$ cat src/rtl/key_debounce_tick.sv
// key_debounce_tick
// -----------------
// Multi-key debouncer clocked by a 1-cycle enable tick from a pulse divider
// (e.g. 100 Hz on a 50 MHz clock). Each raw key pin passes through a 2-flop
// synchronizer and is normalised so that 1 = pressed. The synchronized level
// is sampled only on tick cycles. A new level is committed once STABLE_TICKS
// consecutive tick samples disagree with the current debounced level. Every
// commit produces a single-clk press or release pulse. A per-key hold counter
// produces a single-clk long-press pulse LONG_TICKS ticks after the press
// commit.
//
// Optional feature (macro KEY_REPEAT_EN):
//   When defined, a key that is still held after its long-press pulse
//   re-fires key_press every REPEAT_TICKS ticks until its release commits.
//   When undefined, no repeat logic is built and REPEAT_TICKS is ignored.
//
// Ports:
//   clk          system clock
//   rst          asynchronous active-high reset
//   tick_in      sample enable, 1 clk wide
//   key_in       raw asynchronous key pins (polarity set by ACTIVE_LOW)
//   key_state    debounced level per key, 1 = pressed
//   key_press    1-clk pulse when a press commits (and on auto-repeat)
//   key_release  1-clk pulse when a release commits
//   key_long     1-clk pulse when the hold time reaches LONG_TICKS
//
// Parameters:
//   KEY_NUM       number of independent keys
//   STABLE_TICKS  disagreeing tick samples needed to commit (1..255)
//   LONG_TICKS    ticks after the press commit before key_long (1..65535)
//   ACTIVE_LOW    1 = pin reads 0 when pressed, 0 = pin reads 1 when pressed
//   REPEAT_TICKS  auto-repeat period in ticks (KEY_REPEAT_EN only)
module key_debounce_tick #(
    parameter int KEY_NUM      = 4,
    parameter int STABLE_TICKS = 2,
    parameter int LONG_TICKS   = 100,
    parameter int ACTIVE_LOW   = 1,
    parameter int REPEAT_TICKS = 20
) (
    input  logic               clk,
    input  logic               rst,
    input  logic               tick_in,
    input  logic [KEY_NUM-1:0] key_in,
    output logic [KEY_NUM-1:0] key_state,
    output logic [KEY_NUM-1:0] key_press,
    output logic [KEY_NUM-1:0] key_release,
    output logic [KEY_NUM-1:0] key_long
);

    // Pin level of a released key; the synchronizer resets to it so that no
    // phantom press is seen while the flops refill after reset.
    localparam logic [KEY_NUM-1:0] IDLE_LEVEL  = (ACTIVE_LOW != 0) ? {KEY_NUM{1'b1}}
                                                                   : {KEY_NUM{1'b0}};
    localparam logic [7:0]         STABLE_LAST = 8'(STABLE_TICKS - 1);
    localparam logic [15:0]        LONG_LIMIT  = 16'(LONG_TICKS);
`ifdef KEY_REPEAT_EN
    localparam logic [15:0]        REPEAT_LIMIT = 16'(REPEAT_TICKS);
`endif

    // ------------------------------------------------------------------
    // 2-flop synchronizer, runs every clk regardless of tick_in
    // ------------------------------------------------------------------
    logic [KEY_NUM-1:0] sync1_q;
    logic [KEY_NUM-1:0] sync2_q;
    logic [KEY_NUM-1:0] sample;

    always_ff @(posedge clk or posedge rst) begin
        if (rst) begin
            sync1_q <= IDLE_LEVEL;
            sync2_q <= IDLE_LEVEL;
        end else begin
            sync1_q <= key_in;
            sync2_q <= sync1_q;
        end
    end

    // Normalised sample: 1 = pressed
    assign sample = (ACTIVE_LOW != 0) ? ~sync2_q : sync2_q;

    // ------------------------------------------------------------------
    // Per-key debounce, hold and (optionally) repeat logic
    // ------------------------------------------------------------------
    for (genvar g = 0; g < KEY_NUM; g++) begin : g_key
        logic        state_q,   state_d;
        logic [7:0]  deb_q,     deb_d;
        logic [15:0] hold_q,    hold_d;
        logic        press_q,   press_d;
        logic        release_q, release_d;
        logic        long_q,    long_d;
`ifdef KEY_REPEAT_EN
        logic        rep_en_q,  rep_en_d;
        logic [15:0] rep_q,     rep_d;
`endif

        always_comb begin
            state_d   = state_q;
            deb_d     = deb_q;
            hold_d    = hold_q;
            press_d   = 1'b0;
            release_d = 1'b0;
            long_d    = 1'b0;
`ifdef KEY_REPEAT_EN
            rep_en_d  = rep_en_q;
            rep_d     = rep_q;
`endif
            if (tick_in) begin
                // Debounce: any agreeing sample restarts qualification.
                if (sample[g] == state_q) begin
                    deb_d = '0;
                end else if (deb_q == STABLE_LAST) begin
                    deb_d     = '0;
                    state_d   = ~state_q;
                    press_d   = ~state_q;
                    release_d = state_q;
                end else begin
                    deb_d = deb_q + 8'd1;
                end

                // Hold counter. A commit on this tick wins over the long-press
                // threshold, so a release landing on the threshold tick
                // suppresses key_long. Saturation at LONG_LIMIT keeps key_long
                // to one pulse per press.
                if (press_d || release_d) begin
                    hold_d = '0;
                end else if (state_q && (hold_q != LONG_LIMIT)) begin
                    hold_d = hold_q + 16'd1;
                    long_d = (hold_d == LONG_LIMIT);
                end

`ifdef KEY_REPEAT_EN
                // Repeat is armed by key_long and disarmed by release commit.
                if (release_d) begin
                    rep_en_d = 1'b0;
                    rep_d    = '0;
                end else if (long_d) begin
                    rep_en_d = 1'b1;
                    rep_d    = '0;
                end else if (rep_en_q && state_q) begin
                    if ((rep_q + 16'd1) == REPEAT_LIMIT) begin
                        rep_d   = '0;
                        press_d = 1'b1;
                    end else begin
                        rep_d = rep_q + 16'd1;
                    end
                end
`endif
            end
        end

        always_ff @(posedge clk or posedge rst) begin
            if (rst) begin
                state_q   <= 1'b0;
                deb_q     <= '0;
                hold_q    <= '0;
                press_q   <= 1'b0;
                release_q <= 1'b0;
                long_q    <= 1'b0;
`ifdef KEY_REPEAT_EN
                rep_en_q  <= 1'b0;
                rep_q     <= '0;
`endif
            end else begin
                state_q   <= state_d;
                deb_q     <= deb_d;
                hold_q    <= hold_d;
                press_q   <= press_d;
                release_q <= release_d;
                long_q    <= long_d;
`ifdef KEY_REPEAT_EN
                rep_en_q  <= rep_en_d;
                rep_q     <= rep_d;
`endif
            end
        end

        assign key_state[g]   = state_q;
        assign key_press[g]   = press_q;
        assign key_release[g] = release_q;
        assign key_long[g]    = long_q;
    end

endmodule

$ cat config.mk
export PLATFORM = asap7
export DESIGN_NAME = key_debounce_tick
export DESIGN_NICKNAME = d
export VERILOG_FILES = /design/src/rtl/key_debounce_tick.sv
export SDC_FILE = /design/constraint.sdc
export NUM_CORES = 1
export LEC_CHECK = 0
export BUFFER_PORTS_ARGS = -buffer_cell BUFx3_ASAP7_75t_R
export CAP_MARGIN = 5
export CORE_MARGIN = 1.5
export CORE_UTILIZATION = 50
export CORNER = BC
export CTS_CLUSTER_DIAMETER = 10
export DETAILED_ROUTE_END_ITERATION = 12
export HOLD_SLACK_MARGIN = 3.0
export PLACE_DENSITY_LB_ADDON = 0.1
export SLEW_MARGIN = 25
export SYNTH_ARGS = -nofsm -noshare
export SYNTH_HDL_FRONTEND = slang
export SYNTH_SLANG_ARGS = --single-unit
export TNS_END_PERCENT = 100
$ cat constraint.sdc
# times in ps, capacitances in fF
create_clock -name clk -period 435 [get_ports clk]
set_input_delay 43.5 -clock clk [delete_from_list [all_inputs] [get_ports clk]]
set_output_delay 43.5 -clock clk [all_outputs]
set_load 5 [all_outputs]
### Yosys cells after proc, flatten, opt, wreduce, memory -nomap -nowiden

Cells that the tools add are included.

| cells by class | value |
|---|---|
| add/sub/neg operators | 8 |
| equal/unequal tests | 16 |
| mux-type cells | 60 |
| bitwise gates (word level) | 9 |
| reductions and logical operators | 20 |

Operators with widths:

| cell | count |
|---|---|
| 16-bit two-way mux | 8 |
| 16-bit by 1-bit adder with 16-bit output, second input constant | 4 |
| 16-bit by 7-bit equality test with 1-bit output, second input constant | 4 |
| 8-bit two-way mux | 8 |
| 16-bit by 7-bit != test with 1-bit output, second input constant | 4 |
| 1-bit two-way mux | 44 |
| 8-bit by 1-bit adder with 8-bit output, second input constant | 4 |
| 8-bit by 1-bit equality test with 1-bit output, second input constant | 4 |
| 3-bit AND reduction | 4 |
| 1-bit NOT | 8 |
| 2-bit AND reduction | 4 |
| 2-bit nonzero test | 4 |
| 1-bit equality test | 4 |
| 1-bit logical AND | 4 |
| 1-bit logical OR | 4 |
| 4-bit NOT | 1 |

| word-level totals | value |
|---|---|
| register bits | 120 |
| input port bits | 7 |
| output and inout port bits | 16 |
| logic and storage cells | 139 |

### Longest topological paths before layout

Gate-level depths: netlist of the first run.

| depth | value |
|---|---|
| depth in word-level cells | 7 |
| depth in mapped cells | 7 |
| depth with buffers taken out | 5 |

### Worst setup path before layout of the first run

OpenSTA, ideal clock, no wires.

| path | value |
|---|---|
| path kind | register -> register |
| start point | register g_key[0].hold_q[0] |
| end point | register g_key[0].long_q |
| setup time | 14.9 ps |
| data arrival time | 224.0 ps |
| required time | 420.1 ps |
| slack | 196.1 ps |
| stages on the path, launching flop included | 7 |
| path buffers | 1 |
| clock period less this slack | 238.9 ps |
| cells stage by stage | DFFASRHQNx1 > OR5x1 > BUFx3 > OR5x1 > OR4x1 > XNOR2x1 > AND4x2 |

| between the ends | value |
|---|---|
| longest elaborated chain between the ends | 5 |
| elaborated cells on any way between the ends | 7 |
| those cells by class | add/sub (1); eq/ne (2); mux (3); reduce/logical (1) |

RTL lines:

| what | line | source |
|---|---|---|
| start: declaration | 86 | `logic [15:0] hold_q, hold_d;` |
| start signal: assignment | 165 | `hold_q <= hold_d;` |
| 16-bit by 1-bit adder with 16-bit output or 16-bit by 7-bit != test with 1-bit output (tied branches) | 126, 125 |  |
| 16-bit by 7-bit equality test with 1-bit output or 1-bit logical AND (tied branches) | 127, 125 |  |
| 1-bit two-way mux (*) | 125 | `end else if (state_q && (hold_q != LONG_LIMIT)) begin` |
| 1-bit two-way mux (*) | 123 | `if (press_d \|\| release_d) begin` |
| 1-bit two-way mux (*) | 106 | `if (tick_in) begin` |
| via g_key[0].long_d | 89 | `logic long_q, long_d;` |
| end signal: assignment | 168 | `long_q <= long_d;` |
| end: declaration | 89 |  |

The timed path passes the listed nets; every way through them passes the cells marked *.
A chain may end at the register's enable or synchronous reset.

### Final worst setup path of the first run

Ends and elaborated chain as after synthesis.

==> results of run 1 <==
-- layer usage --
| layer | vias to the layer above | global-route usage | part of all wire |
|---|---|---|---|
| M7 | - | 0 | 0 |
| M6 | 0 | 0 | 0 |
| M5 | 0 | 0.0163 | 0.016 |
| M4 | 45 | 0.0252 | 0.080 |
| M3 | 345 | 0.150 | 0.51 |
| M2 | 3924 | 0.170 | 0.39 |
| M1 | 2626 | - | - |
-- metrics by stage --
| step | hold slack [ps] | cells | cell area [µm²] |
|---|---|---|---|
| after floorplan | 30.8 | 819 | 104 |
| after global placement | 30.9 | 907 | 107 |
| after detailed placement | 31.1 | 907 | 107 |
| after CTS | 3.46 | 949 | 113 |
| after global routing | 3.44 | 950 | 113 |
| final | -0.164 | 950 | 113 |
-- placed cells by master, fill, tap and decap left out, types with 15 or more instances in the layout --
cell type    count
OAI21x1         24
TIEHIx1        120
AND2x2          34
OR4x1           15
NOR2x1          19
OR2x2           24
OR3x1           29
BUFx3           23
AO32x1          22
OR5x1           15
AND4x1          31
NAND2x1         43
AO21x1          42
DFFASRHQNx1    120
BUFx10          16
INVx1           97
AND3x1          47
-- area by class of cell --
type	count	area, µm²
clock buffer	28	5.54
sequential	120	45.5
tap	102	2.97
fill	1023	80.0
timing repair buffer	36	3.03
inverter	98	4.32
tie	120	5.25
multi-input combinational	443	46.5
clock inverter	3	0.233
-- power by group --
| part | internal [mW] | total [mW] | switching, mW |
|---|---|---|---|
| Combinational | 0.233 | 0.505 | 0.272 |
| Sequential | 0.398 | 0.510 | 0.112 |
| Clock | 0.356 | 0.525 | 0.169 |
| Total | 0.987 | 1.54 | 0.553 |
-- synth_stat cells, drive strengths merged --
cell type / n / share of area
AO221: 8 / 0.012
AND2: 35 / 0.031
AND5: 14 / 0.018
XOR2: 8 / 0.013
OA211: 7 / 0.0082
NAND2: 43 / 0.038
AOI211: 4 / 0.0071
AO31: 1 / 0.0024
NAND3: 1 / 0.0016
NOR3: 2 / 0.0032
AOI22: 4 / 0.0059
AOI221: 2 / 0.0041
AO32: 22 / 0.026
OR5: 15 / 0.018
TIEHI: 1 / 0.00044
NOR2: 19 / 0.017
AO21: 42 / 0.037
BUF: 38 / 0.028
AND4: 32 / 0.033
OAI22: 5 / 0.0074
OA21: 12 / 0.012
DFFASRHQN: 120 / 0.46
AOI21: 5 / 0.0059
AO211: 2 / 0.0047
OR4: 15 / 0.015
XNOR2: 12 / 0.020
AND3: 47 / 0.041
INV: 98 / 0.043
AO22: 9 / 0.012
OR2: 24 / 0.021
OR3: 29 / 0.026
OAI21: 24 / 0.028
-- how the worst max path moves through the flow --
| stage | startpoint | slack [ps] | end |
|---|---|---|---|
| floorplan | rst | 71 | sync1_q[0] |
| global placement | tick_in | 160 | g_key[3].deb_q[7] |
| detailed placement | tick_in | 158 | g_key[3].deb_q[7] |
| CTS | g_key[0].hold_q[0] | 181 | g_key[0].long_q |
| global route | g_key[0].hold_q[0] | 172 | g_key[0].long_q |
| finish | g_key[0].hold_q[0] | 177 | g_key[0].long_q |
-- flip-flops by register name, summed over array words and instances (netlist names) --
| register | count |
|---|---|
| g_key.state_q | 4 |
| g_key.press_q | 4 |
| sync1_q | 4 |
| g_key.release_q | 4 |
| g_key.long_q | 4 |
| sync2_q | 4 |
| g_key.deb_q | 32 |
| g_key.hold_q | 64 |
-- worst max-delay path: stages, from the launching register on --
cell         delay [ps]
DFFASRHQNx1          58
OR5x1                51
OR5x1                51
OR4x1                39
XNOR2x1              15
AND4x2               27
-- logic make-up after synthesis --
kind of cell | count (synthesis) | synth area share
flops | 120 | 0.459
xor+xnor | 20 | 0.0325
compound gates | 147 | 0.173
other cells | 1 | 0.000441
simple gates | 276 | 0.264
buf+inv | 136 | 0.0716
==> metrics, run 1 <==
status finished with violations; failing checks negative hold slack; fin nets around 840; final hold vios 1; via count slightly below 7000; RSZ-0062 raised after global routing no; worst r2r dst g_key[0].long_q; final hold slack -0.164 ps; worst path arrival time between 300 and 400 ps; vias per inst 7.31; initial cell density of the core 0.513; Die X roughly 17 µm; post-CTS sizing 0; Routed Antenna Nets 0; Top Ports 23; Slew @ Worst Pin 191 ps; CP Class flip-flop to flip-flop; final slew viol count 0; PortBufs 22; vias in the first global route ~6300; FF-to-FF path depth 5; post-synthesis sequential area ratio 0.459; Post-CTS Setup Bufs 0; Clock Root Buffer BUFx4; WL M3 ~900 µm; setup ws final ~180 ps; H-tree depth 4; area grow syn2layout 14.3%; Synth Instances 700; fin util 0.586; synthesized area 99.1 µm²; drt first pass iters 4; Routed WL per cell between 1.5 and 2 µm; Setup crit end kind flip-flop; final setup skew roughly 3.7 ps; cts bufs inserted 17; drt drc 0; VDD IR max 4.74 mV; Reg clk slew, reported paths about 10 ps; crit-path max FO 7; hold_buf cts 11; Power, Total approximately 1.5 mW; Yosys reg bits 120; reg2reg setup slack 177 ps; Initial DRC Count between 100 and 150; max cap viols 0; Routability Congestion 0.570; M4 WL 138 µm; pre-CTS WS 158 ps; yosys warns 1; Core Region about 190 µm²; TritonCTS clock tree done; P_leak 54.7 nW; worst min path class input port to async pin; Crit path required time 482 ps; crit share post-route 0.593; dpl hpwl approximately 1200 µm; FMAX slightly below 4 GHz; largest net degree at the start of global routing between 60 and 70; Avg Cell Area, Syn 0.142 µm²; slew margin rel. 0.403; R2R Path Start g_key[0].hold_q[0]; DRT M2 WL a little under 700 µm; Ant. Diodes 0; Power Density 13600 mW/mm²; Setup TNS Final 0 ps; wirelength, routed 1730 µm; grt ovf 0; Clock Path Buffers 2; DIE AREA approximately 300 µm²; die height 17.1 µm; CTS Sinks 120; # setup viols final 0; site row count 51; Startpoint Class flip-flop; first-pass GRT wire length around 2900 µm; Final min period 258 ps; insertion delay to the later sink of the worst-skew pair between 60 and 70 ps; Yosys cell types 37; total track usage 0.0740; layout cell share with drive strength beyond 1 0.200
Power figures use the tool's default switching activity.
==> run 2: changes to the inputs <==
Clock period 435 ps to 250 ps, I/O delays scaled along.
==> run 2 against run 1 <==
Compared with the run above: the run now ends clean; routed wire length rose by 1.5%; first-iteration DRC count rose by 32%; via count rose by 1.3%; clock power rose by 67%; core utilization rose by 1.5 points; sequential power rose by 64%; clock-buffer cell count did not move; critical endpoint unchanged; largest cell class unchanged.
==> metrics, run 2 (same netlist as run 1, synthesis figures left out) <==
Startpoint Class flip-flop; Slew @ Worst Pin 139 ps (-52.0 ps); Routed WL per cell 1.78 µm (-2.5%); Finished Layout Cells 989 (+4.1%); final slew viol count 0 (unchanged); vias in the first global route 6490 (+2.5%); total track usage 0.0769 (+0.00285); drt drc 0 (unchanged); top flop regs g_key.hold_q x64, g_key.deb_q x32; Core Region 193 µm² (unchanged); P_int 1.73 mW (+75%); Routability Congestion 0.598 (+4.8%); crit share post-route 0.924 (+0.331); die height 17.1 µm (unchanged); switching power 0.979 mW (+77%); cts bufs inserted 17 (unchanged); RSZ-0062 raised after global routing no; largest net degree at the start of global routing 53 (-23%); Clock power frac 0.323 (-0.018); worst path arrival time 278 ps (-27 ps); H-tree depth 4 (unchanged); Placed Instance Area 109 µm² (+2.4%); wirelength, routed 1760 µm (+1.5%); Die X 17.1 µm (unchanged); pre-CTS WS 23.0 ps (-135 ps); final hold vios 0 (-1); worst min path class input port to async pin; Largest register FFs 64 (unchanged); via count 7032 (+1.3%); Routed Antenna Nets 0 (unchanged); CP Class flip-flop to flip-flop; M4 WL 124 µm (-10%); dpl hpwl 1270 µm (+7.0%); area grow syn2layout 17.3%; PortBufs 22 (unchanged); Power Density 23300 mW/mm² (+71%); WL M3 915 µm (+2.8%); Placed Instances 936 (+3.2%); DRT M2 WL 679 µm (+0.89%); drt first pass iters 4 (unchanged); insertion delay to the later sink of the worst-skew pair 62 ps (about the same); switching share of power 0.362 (+0.00272); crit-path max FO 7 (unchanged); fin nets 881 (+4.5%); TritonCTS clock tree done; site row count 51 (unchanged); Setup crit end kind flip-flop; status finished clean; post-route design area 116 µm² (+2.6%); grt ovf 0 (unchanged); VDD IR max 7.60 mV (+60%); max cap viols 0 (unchanged); P_leak 57.8 nW (+5.7%); final setup skew 3.93 ps (+0.252 ps); Reg power frac 0.309 (-0.022); Reg clk slew, reported paths 11 ps (about the same); CTS Sinks 120 (unchanged); Post-CTS Setup Bufs 0 (unchanged); DIE AREA 292 µm² (unchanged); Final min period 231 ps (-27.0 ps); Power, Total 2.71 mW (+76%); Clock Path Buffers 2 (unchanged); Setup TNS Final 0 ps (unchanged); Comb power frac 0.368 (+0.040); Fillers 984 (-3.8%); Most flops, register g_key.hold_q; # setup viols final 0 (unchanged); Clock Root Buffer BUFx4; FMAX 4.33 GHz (+12%); first-pass GRT wire length 2970 µm (+3.2%); initial cell density of the core 0.513 (unchanged); setup ws final 19.1 ps (-158 ps); Ant. Diodes 0 (unchanged); most frequent cells in the layout 120 x DFFASRHQNx1, 120 x TIEHIx1, 97 x INVx1; layout cell share with drive strength beyond 1 0.236 (+0.0352); slew margin rel. 0.566 (+0.163); Initial DRC Count 191 (+32%); vias per inst 7.11 (-2.7%); Crit path required time 297 ps (-185 ps); Top Ports 23 (unchanged)
run 2: through the flow:
stage	utilization	hold slack [ps]
detailed placement	0.565	25.2
floorplan	-	15.0
global route	0.601	7.24
global placement	0.565	25.2
finish	0.601	4.97
CTS	0.601	6.65
run 2: path summary, 6_finish.rpt:
| check | from | end | slack [ps] | cells after the start |
|---|---|---|---|---|
| setup / recovery | g_key[0].hold_q[4] | g_key[0].long_q | 19 | 5 |
| min in group clk | key_in[3] | sync1_q[3] | 9 | 5 |
| setup reg to reg | g_key[0].hold_q[4] | g_key[0].long_q | 19 | 5 |
| max in group asynchronous | rst | g_key[3].press_q | 160 | 5 |
| hold reg to reg | sync1_q[2] | sync2_q[2] | 32 | 1 |
| hold / removal | rst | g_key[1].hold_q[10] | 5 | 4 |
run 2: worst max-delay path, cell delays in order (launching register included):
cell and delay, ps:
DFFASRHQNx1 49, OR5x1 38, OR5x1 48, OR4x1 38, XNOR2x1 14, AND4x2 27
run 2: layout make-up:
class	count	area, µm²	area share
clock inverter	4	0.306	0.00263
multi-input combinational	443	46.5	0.400
tie	120	5.25	0.0451
inverter	98	4.32	0.0371
timing repair buffer	74	6.23	0.0535
tap	102	2.97	0.0256
clock buffer	28	5.22	0.0449
sequential	120	45.5	0.391
run 2: timing repair:
item	in CTS	in global routing
hold endpoints to repair	53	0
resized for setup	0	0
hold buffers	21	0
run 2: power groups by stage:
stage | combinational (mW) | sequential (mW) | clock [mW]
2_1_floorplan | 0.827 | 0.857 | 0
3_3_place_gp | 0.973 | 0.843 | 0
3_5_place_dp | 0.984 | 0.845 | 0
4_1_cts | 0.994 | 0.837 | 0.886
5_1_grt | 1.04 | 0.848 | 0.907
6_report | 0.995 | 0.836 | 0.875
run 2: per-layer routing:
metal / up-vias / part of all wire / GRT usage
M1: 2703 / - / -
M6: 0 / 0 / 0
M3: 346 / 0.52 / 0.160
M2: 3946 / 0.39 / 0.175
M4: 37 / 0.071 / 0.0193
M7: - / 0 / 0
M5: 0 / 0.021 / 0.0206
==> run 3: changes to the inputs <==
Settings changed: RECOVER_POWER from default to 100.
==> run 3 against run 2 <==
Compared with the run above: the flow now finishes with violations (max-capacitance violations, max-slew violations); maximum frequency is 1.6% lower; clock power is essentially flat; die area stayed put; global-route usage is the same; core utilization fell by 0.34 points; critical path depth is the same; combinational power fell by 1%; via count about the same; clock skew decreased by 0.26 ps; register-to-register slack worse by 4 ps; hold slack better by 4.4 ps; critical path type unchanged; largest power group unchanged.
==> metrics, run 3 (same netlist as run 1, synthesis figures left out) <==
crit-path max FO 9 (+2); Buf/Inv on CP 1 (+1); PortBufs 22 (unchanged); layout cell share with drive strength beyond 1 0.233 (-0.00225); P_leak 56.9 nW (-1.6%); Post-CTS Setup Bufs 0 (unchanged); dpl hpwl 1270 µm (unchanged); reg2reg setup slack 15 ps (-4 ps); slew margin rel. -0.0917 (-0.658); FF-to-FF path depth 5 (unchanged); Setup crit end kind flip-flop; Top Ports 23 (unchanged); CP cell instances AND4x1 -> AND5x1 -> AOI221x1 -> BUFx2 -> AO32x1; final setup skew 3.67 ps (-0.264 ps); insertion delay to the later sink of the worst-skew pair 62 ps (about the same); post-CTS sizing 0 (unchanged); Initial DRC Count 172 (-9.9%); site row count 51 (unchanged); drt drc 0 (unchanged); Reg clk slew, reported paths 11 ps (about the same); status finished with violations; CP Class flip-flop to flip-flop; crit share post-route 0.939 (+0.0150); Final min period 235 ps (+3.74 ps); final hold slack 9.42 ps (+4.45 ps); Routability Congestion 0.598 (unchanged); Slew @ Worst Pin 349 ps (+210 ps); Core Region 193 µm² (unchanged); # setup viols final 0 (unchanged); CP startpoint g_key[0].deb_q[5]; vias in the first global route 6490 (unchanged); vias per inst 7.11 (about the same); VDD IR max 7.57 mV (-0.39%); most frequent cells in the layout 120 x DFFASRHQNx1, 120 x TIEHIx1, 98 x INVx1; max cap viols 1 (+1); first-pass GRT wire length 2970 µm (unchanged); drt first pass iters 4 (unchanged); total track usage 0.0769 (unchanged); Finished Layout Cells 989 (unchanged); H-tree depth 4 (unchanged); CP Depth 5 (unchanged); Clock Root Buffer BUFx4; top flop regs g_key.hold_q x64, g_key.deb_q x32; area grow syn2layout 16.6%; Placed Instance Area 109 µm² (unchanged); slowest stage delay, CP 52 ps (+3 ps); fin nets 881 (unchanged); Crit path required time 306 ps (+9 ps); initial cell density of the core 0.513 (unchanged); cts bufs inserted 17 (unchanged); wirelength, routed 1760 µm (about the same); via count 7034 (+0.028%); failing checks max-capacitance violations, max-slew violations; Power, Total 2.69 mW (-0.55%); R2R Path Start g_key[0].deb_q[5]; DIE AREA 292 µm² (unchanged); Setup TNS Final 0 ps (unchanged); RSZ-0062 raised after global routing no; CTS Sinks 120 (unchanged); Largest register FFs 64 (unchanged); post-route design area 116 µm² (-0.56%); largest net degree at the start of global routing 53 (unchanged); worst r2r dst g_key[0].hold_q[4]; Routed Antenna Nets 0 (unchanged); Largest delay share family, worst path simple AND/OR/NAND/NOR gates; TritonCTS clock tree done; Die X 17.1 µm (unchanged); grt ovf 0 (unchanged); Power Density 23300 mW/mm² (about the same); Placed Instances 936 (unchanged); worst min path class input port to flip-flop; Startpoint Class flip-flop; Slowest-stage cell, CP DFFASRHQNx1; Ant. Diodes 0 (unchanged); FMAX 4.26 GHz (-1.6%); final slew viol count 53 (+53); die height 17.1 µm (unchanged); Most flops, register g_key.hold_q; Routed WL per cell 1.78 µm (about the same); Clock Path Buffers 2 (unchanged); worst path arrival time 290 ps (+13 ps); Worst Setup EP g_key[0].hold_q[4]; final hold vios 0 (unchanged)
[run 3: changes by cell type in the layout (fill, tap and decap cells not counted)]
cell,before,now
BUFx2,24,55
AND5x2,1,0
AND5x1,13,14
INVx3,4,3
INVx1,97,98
BUFx3,52,21
[run 3: worst min-delay path by stage]
stage / start / to / slack [ps] / depth (start not counted)
after floorplan: key_in[0] / sync1_q[0] / 15 / 0
after global placement: key_in[0] / sync1_q[0] / 25 / 1
after detailed placement: key_in[2] / sync1_q[2] / 25 / 1
after CTS: key_in[3] / sync1_q[3] / 7 / 5
after global routing: key_in[3] / sync1_q[3] / 8 / 5
final: key_in[3] / sync1_q[3] / 9 / 5
[run 3: tightest hold or removal path: cells and delay by family]
kind                   cells  cell delay, ps
buffers and inverters      5              58
[run 3: power by group]
group          internal, mW  leakage (nW)  switching (mW)  total [mW]
registers             0.692          12.5           0.143       0.836
logic                 0.445          39.3           0.535       0.981
clock network         0.578          5.07           0.297       0.875
[run 3: routing by layer]
layer | GRT usage | wire [µm] | vias up
M4 | 0.0193 | 120 | 43
M2 | 0.175 | 686 | 3956
M1 | - | - | 2703
M7 | 0 | 0 | -
M6 | 0 | 0 | 0
M3 | 0.160 | 913 | 332
M5 | 0.0206 | 36 | 0
[run 3: layout make-up]
cell class,count,area [µm²]
Timing Repair Buffer,74,5.77
Tap cell,102,2.97
Inverter,98,4.29
Multi-Input combinational cell,443,46.3
Fill cell,994,77.7
Sequential cell,120,45.5
Tie cell,120,5.25
Clock buffer,28,5.22
Clock inverter,4,0.306
[run 3: per-stage QoR]
stage / util / setup slack, ps
after CTS: 0.601 / 19.5
after global routing: 0.598 / 8.21
after detailed placement: 0.565 / 23.0
after global placement: 0.565 / 25.4
after floorplan: - / 11.1
final: 0.598 / 15.3
[run 3: timing repair]
item	CTS	global route
endpoints found under the hold margin	53	0
setup endpoints to repair	0	0
hold buffers	21	0
